**src/rtl/types_pkg.sv**
```systemverilog
// rtl/types_pkg.sv - shared bus types for the data and instruction bus masters
package Types_pkg;
  typedef logic [31:0] word_t;
  typedef logic [3:0]  wstrobe_t;

  typedef enum logic [1:0] {
    IDLE = 2'd0,
    BUSY = 2'd1,
    RESP = 2'd2
  } bus_state_t;
endpackage

```
**src/rtl/bus_timeout_counter.sv**
```systemverilog
// rtl/bus_timeout_counter.sv - saturating bus watchdog; expired marks the last allowed wait cycle
module bus_timeout_counter #(
  parameter int TIMEOUT_CYCLES = 255
) (
  input  logic clk,
  input  logic reset_n,
  input  logic clear,
  input  logic enable,
  output logic expired
);
  localparam int CW = (TIMEOUT_CYCLES > 0) ? $clog2(TIMEOUT_CYCLES + 1) : 1;
  localparam logic [CW-1:0] LAST = (TIMEOUT_CYCLES > 0) ? CW'(TIMEOUT_CYCLES - 1) : '0;

  logic [CW-1:0] count;

  // Stops at the terminal count so a stalled master never sees the watchdog wrap.
  always_ff @(posedge clk or negedge reset_n) begin
    if (!reset_n) begin
      count <= '0;
    end else if (clear) begin
      count <= '0;
    end else if (enable && (count != LAST)) begin
      count <= count + CW'(1);
    end
  end

  assign expired = (TIMEOUT_CYCLES != 0) && (count == LAST);
endmodule

```
**src/rtl/data_bus_master.sv**
```systemverilog
// rtl/data_bus_master.sv - runs one load/store access per valid/ready transaction on the data bus
module data_bus_master
  import Types_pkg::*;
#(
  parameter int TIMEOUT_CYCLES = 255
) (
  input  logic     clk,
  input  logic     reset_n,
  input  logic     core_valid,
  output logic     core_ready,
  input  logic     core_write,
  input  word_t    core_address,
  input  wstrobe_t core_wstrobe,
  input  word_t    core_wdata,
  output logic     core_done,
  output logic     core_error,
  output word_t    core_rdata,
  output logic     bus_valid,
  input  logic     bus_ready,
  output word_t    bus_address,
  output wstrobe_t bus_wstrobe,
  output word_t    bus_wdata,
  input  word_t    bus_rdata
);
  bus_state_t state;
  logic       is_write;
  logic       accept;
  logic       expired;

  assign core_ready = (state == IDLE) || (state == RESP);
  assign accept     = core_valid && core_ready;

  bus_timeout_counter #(
    .TIMEOUT_CYCLES(TIMEOUT_CYCLES)
  ) u_timeout (
    .clk    (clk),
    .reset_n(reset_n),
    .clear  (accept),
    .enable ((state == BUSY) && !bus_ready),
    .expired(expired)
  );

  always_ff @(posedge clk or negedge reset_n) begin
    if (!reset_n) begin
      state       <= IDLE;
      is_write    <= 1'b0;
      bus_valid   <= 1'b0;
      core_done   <= 1'b0;
      core_error  <= 1'b0;
      core_rdata  <= '0;
      bus_address <= '0;
      bus_wstrobe <= '0;
      bus_wdata   <= '0;
    end else begin
      core_done  <= 1'b0;
      core_error <= 1'b0;
      case (state)
        IDLE, RESP: begin
          if (core_valid) begin
            state       <= BUSY;
            is_write    <= core_write;
            bus_valid   <= 1'b1;
            bus_address <= core_address & ~32'h3;
            bus_wstrobe <= core_write ? core_wstrobe : 4'b0000;
            bus_wdata   <= core_wdata;
          end else begin
            state <= IDLE;
          end
        end
        BUSY: begin
          // A handshake on the terminal-count cycle wins over the watchdog.
          if (bus_ready) begin
            if (!is_write) core_rdata <= bus_rdata;
            state     <= RESP;
            bus_valid <= 1'b0;
            core_done <= 1'b1;
          end else if (expired) begin
            core_rdata <= '0;
            state      <= RESP;
            bus_valid  <= 1'b0;
            core_done  <= 1'b1;
            core_error <= 1'b1;
          end
        end
        default: begin
          state     <= IDLE;
          bus_valid <= 1'b0;
        end
      endcase
    end
  end
endmodule

```
**config.mk**
```make
export PLATFORM = ihp-sg13g2
export DESIGN_NAME = data_bus_master
export DESIGN_NICKNAME = d
export VERILOG_FILES = /design/src/rtl/types_pkg.sv /design/src/rtl/bus_timeout_counter.sv /design/src/rtl/data_bus_master.sv
export SDC_FILE = /design/constraint.sdc
export NUM_CORES = 1
export LEC_CHECK = 0
export BUFFER_PORTS_ARGS = -buffer_cell sg13g2_buf_2
export CAP_MARGIN = 20
export CORE_MARGIN = 20
export CORE_UTILIZATION = 30
export CTS_CLUSTER_SIZE = 4
export DETAILED_ROUTE_END_ITERATION = 8
export PLACE_DENSITY = 0.5
export SETUP_SLACK_MARGIN = 0.02
export SLEW_MARGIN = 40
export SYNTH_ARGS = -nofsm -noshare
export SYNTH_HDL_FRONTEND = slang
export SYNTH_HIERARCHICAL = 1
export SYNTH_SLANG_ARGS = --single-unit
```
**constraint.sdc**
```tcl
create_clock -name clk -period 2.3 [get_ports clk]
set_input_delay 0.115 -clock clk [delete_from_list [all_inputs] [get_ports clk]]
set_output_delay 0.115 -clock clk [all_outputs]
set_load 0.01 [all_outputs]
```
==> metrics <==
status finished, violations left; failing checks fanout limit; static leakage 1040 nW; Hold EP bus_wdata[12]; total CTS buffers 17; DRC Markers 0; sequential element share of the synthesized area 66.5%; Fmax 602 MHz; fillers 1545; Longest Clk Path Bufs 2; Area growth syn-to-layout 45.0%; Gate power share 17.6%; Clk pwr share 26.0%; area leader, netlist dfrbpq_1; reg-to-reg startpoint u_timeout/count[4]; DR iter-0 viols 138; min-delay src core_wdata[12]; initial antenna violation count 0; HPWL Detailed 15.3 mm; Yosys top cell area share 66.5%; Syn Std Cell Area 8260 um^2; Die Y 206 um; # rows 43; H-Tree Depth 4; first-pass GRT wire length 28.2 mm; antenna violation net count after detailed routing 0; IO Pins 209; Port-buffer cells 204; VDD IR-drop max 4460 uV; Synth cell types 24; fin. max-slew vios 0; Worst Setup Start Kind flip-flop; cells after synthesis 315; Yosys reg bits 112; normalized max-slew margin 83.8%; Initial Utilization 30.7%; final core utilization 44.5%; clock skew 0.00442 ns; CTS root buf buf_8; worst flop-to-flop path endpoint core_rdata[22]; CP Class reg2reg; synth top area cells dfrbpq_1, mux2_1, and2_1, buf_8, o21ai_1; Switch Pwr 1.14 mW; Clock Pin Slew Worst Setup and Hold Paths 0.03 ns; Post-CTS Resized 0; Cells on Worst Hold Path 2; Post-Route Setup TNS 0 ns; fin nets 730; die area 42400 um^2; crit path DAT 1.84 ns; TritonCTS clock tree done; Pint 4.93 mW; Clock Latency Late Sink 0.30 ns; CTS sink cnt 112; Fin. Hold Viols 0; DR WL/cell 31.3 um; CP Capture Type flip-flop; total track usage 6.14%; final setup violation count 0; total of max-cap violations 0; R2R cell count 6; final wirelength 19.5 mm; Hold WC Path Type in2reg; buffer count from post-CTS setup fixing 0; number of global-route vias before repair 3679; min Tclk post-route 1.66 ns; Yosys Warn Count 4; antenna cells 0; vias per cell 5.37; first-pass detailed-route iteration total 4; crit path max fanout 8; Slew @ Worst Pin 0.407 ns; vias after detailed routing 3343; TAP cells 0; sequential power share 56.4%; largest net degree at the start of global routing 17; Die Wd 206 um; GPL Wtd Cong 0.562; RSZ-0062 raised after global routing no; Hold Buf Count CTS 57; fraction of layout cells with a size suffix above 1 36.3%; sw frac 18.8%; worst path required time 2.48 ns; Cell Pwr Density 508 nW/um^2; core area 26900 um^2; Reg2Reg Setup Slack 0.64 ns; minimum hold slack 0.0172 ns; Final period util 72.2%; Avg Cell Area, Syn 26.2 um^2; max-fanout violation count 1; critical path launch point u_timeout/count[4]; Remaining Overflow, GRT 0
## state kept, by name (all words and copies together) (netlist names)
| register | flops |
|---|---|
| core_error | 1 |
| core_rdata | 32 |
| u_timeout/count | 8 |
| bus_wdata | 32 |
| core_done | 1 |
| bus_wstrobe | 4 |
| state | 2 |
| bus_address | 30 |
| bus_valid | 1 |
| is_write | 1 |
## synthesized netlist by cell type
library cell / instances
o21ai_1: 9
xnor2_1: 1
inv_1: 6
tielo: 1
nand2b_1: 2
nor2_1: 7
nor3_2: 1
nor2_2: 1
and2_1: 34
nand4_1: 2
nor3_1: 1
nand2_1: 2
nand2b_2: 1
nor2b_1: 2
mux2_1: 95
nand3_1: 7
buf_1: 6
buf_4: 1
buf_8: 4
xor2_1: 2
or3_1: 5
buf_2: 7
a21oi_1: 6
dfrbpq_1: 112
## how the worst max path moves through the flow
stage,cells past startpoint,endpoint,slack [ns]
CTS,6,core_rdata[22],0.57
global route,6,core_rdata[17],0.44
floorplan,6,core_rdata[10],0.98
global placement,6,core_rdata[11],0.62
detailed placement,6,core_rdata[5],0.58
finish,6,core_rdata[22],0.64
## cell families after synthesis
family | share of synthesized area [%]
flops | 66.5
mux | 20.9
simple gates | 7.38
buf+inv | 3.01
compound gates | 1.65
xor+xnor | 0.527
other cells | 0.0879
## stage by stage
| step | power (mW) | instances | instance area, um^2 | worst slack (ns) |
|---|---|---|---|---|
| floorplan | 3.90 | 316 | 8260 | 0.979 |
| global placement | 4.47 | 544 | 10200 | 0.616 |
| detailed placement | 4.48 | 544 | 10200 | 0.580 |
| CTS | 6.13 | 618 | 11900 | 0.568 |
| global route | 6.31 | 623 | 12000 | 0.441 |
| finish | 6.08 | 623 | 12000 | 0.640 |
## cell type report
| class | count | area (um^2) | share of cell area (%) |
|---|---|---|---|
| Clock buffer | 17 | 749 | 6.26 |
| Inverter | 6 | 32.7 | 0.273 |
| Multi-Input combinational cell | 178 | 2510 | 21.0 |
| Sequential cell | 112 | 5490 | 45.8 |
| Tie cell | 2 | 14.5 | 0.121 |
| Timing Repair Buffer | 308 | 3170 | 26.5 |
## power by group through the flow
| stage | combinational [mW] | clock (mW) | sequential [mW] |
|---|---|---|---|
| after floorplan | 0.387 | 0 | 3.51 |
| after global placement | 1.02 | 0 | 3.45 |
| after detailed placement | 1.02 | 0 | 3.46 |
| after CTS | 1.09 | 1.61 | 3.44 |
| after global routing | 1.16 | 1.68 | 3.47 |
| final | 1.07 | 1.58 | 3.43 |
## critical path: stages, from the launching register on
cell and delay (ns):
dfrbpq_1 0.22, nand4_1 0.23, nor3_1 0.25, nor2_2 0.09, nor3_2 0.26, buf_1 0.28
mux2_1 0.21
## routing by layer
| metal | global-route usage, % | wire (um) | vias to the layer above |
|---|---|---|---|
| Metal5 | 0 | 0 | - |
| Metal4 | 0 | 41 | 0 |
| Metal3 | 8.84 | 8070 | 6 |
| Metal2 | 16.6 | 11400 | 1547 |
| Metal1 | - | - | 1790 |
## cell usage in the layout, fill, tap and decap left out
| master | instances |
|---|---|
| buf_16 | 16 |
| xnor2_1 | 1 |
| nor2_2 | 1 |
| or3_1 | 5 |
| buf_2 | 206 |
| nand2_1 | 2 |
| inv_1 | 6 |
| dlygate4sd3_1 | 62 |
| tielo | 2 |
| nand3_1 | 7 |
| a21oi_1 | 6 |
| nand2b_2 | 1 |
| and2_1 | 34 |
| o21ai_1 | 9 |
| dfrbpq_1 | 112 |
| mux2_1 | 95 |
| buf_8 | 1 |
| nor2b_1 | 2 |
| nand4_1 | 2 |
| nor3_2 | 1 |
| xor2_1 | 2 |
| nor3_1 | 1 |
| buf_1 | 40 |
| nor2_1 | 7 |
| nand2b_1 | 2 |
(Power assumes the default switching activity.)
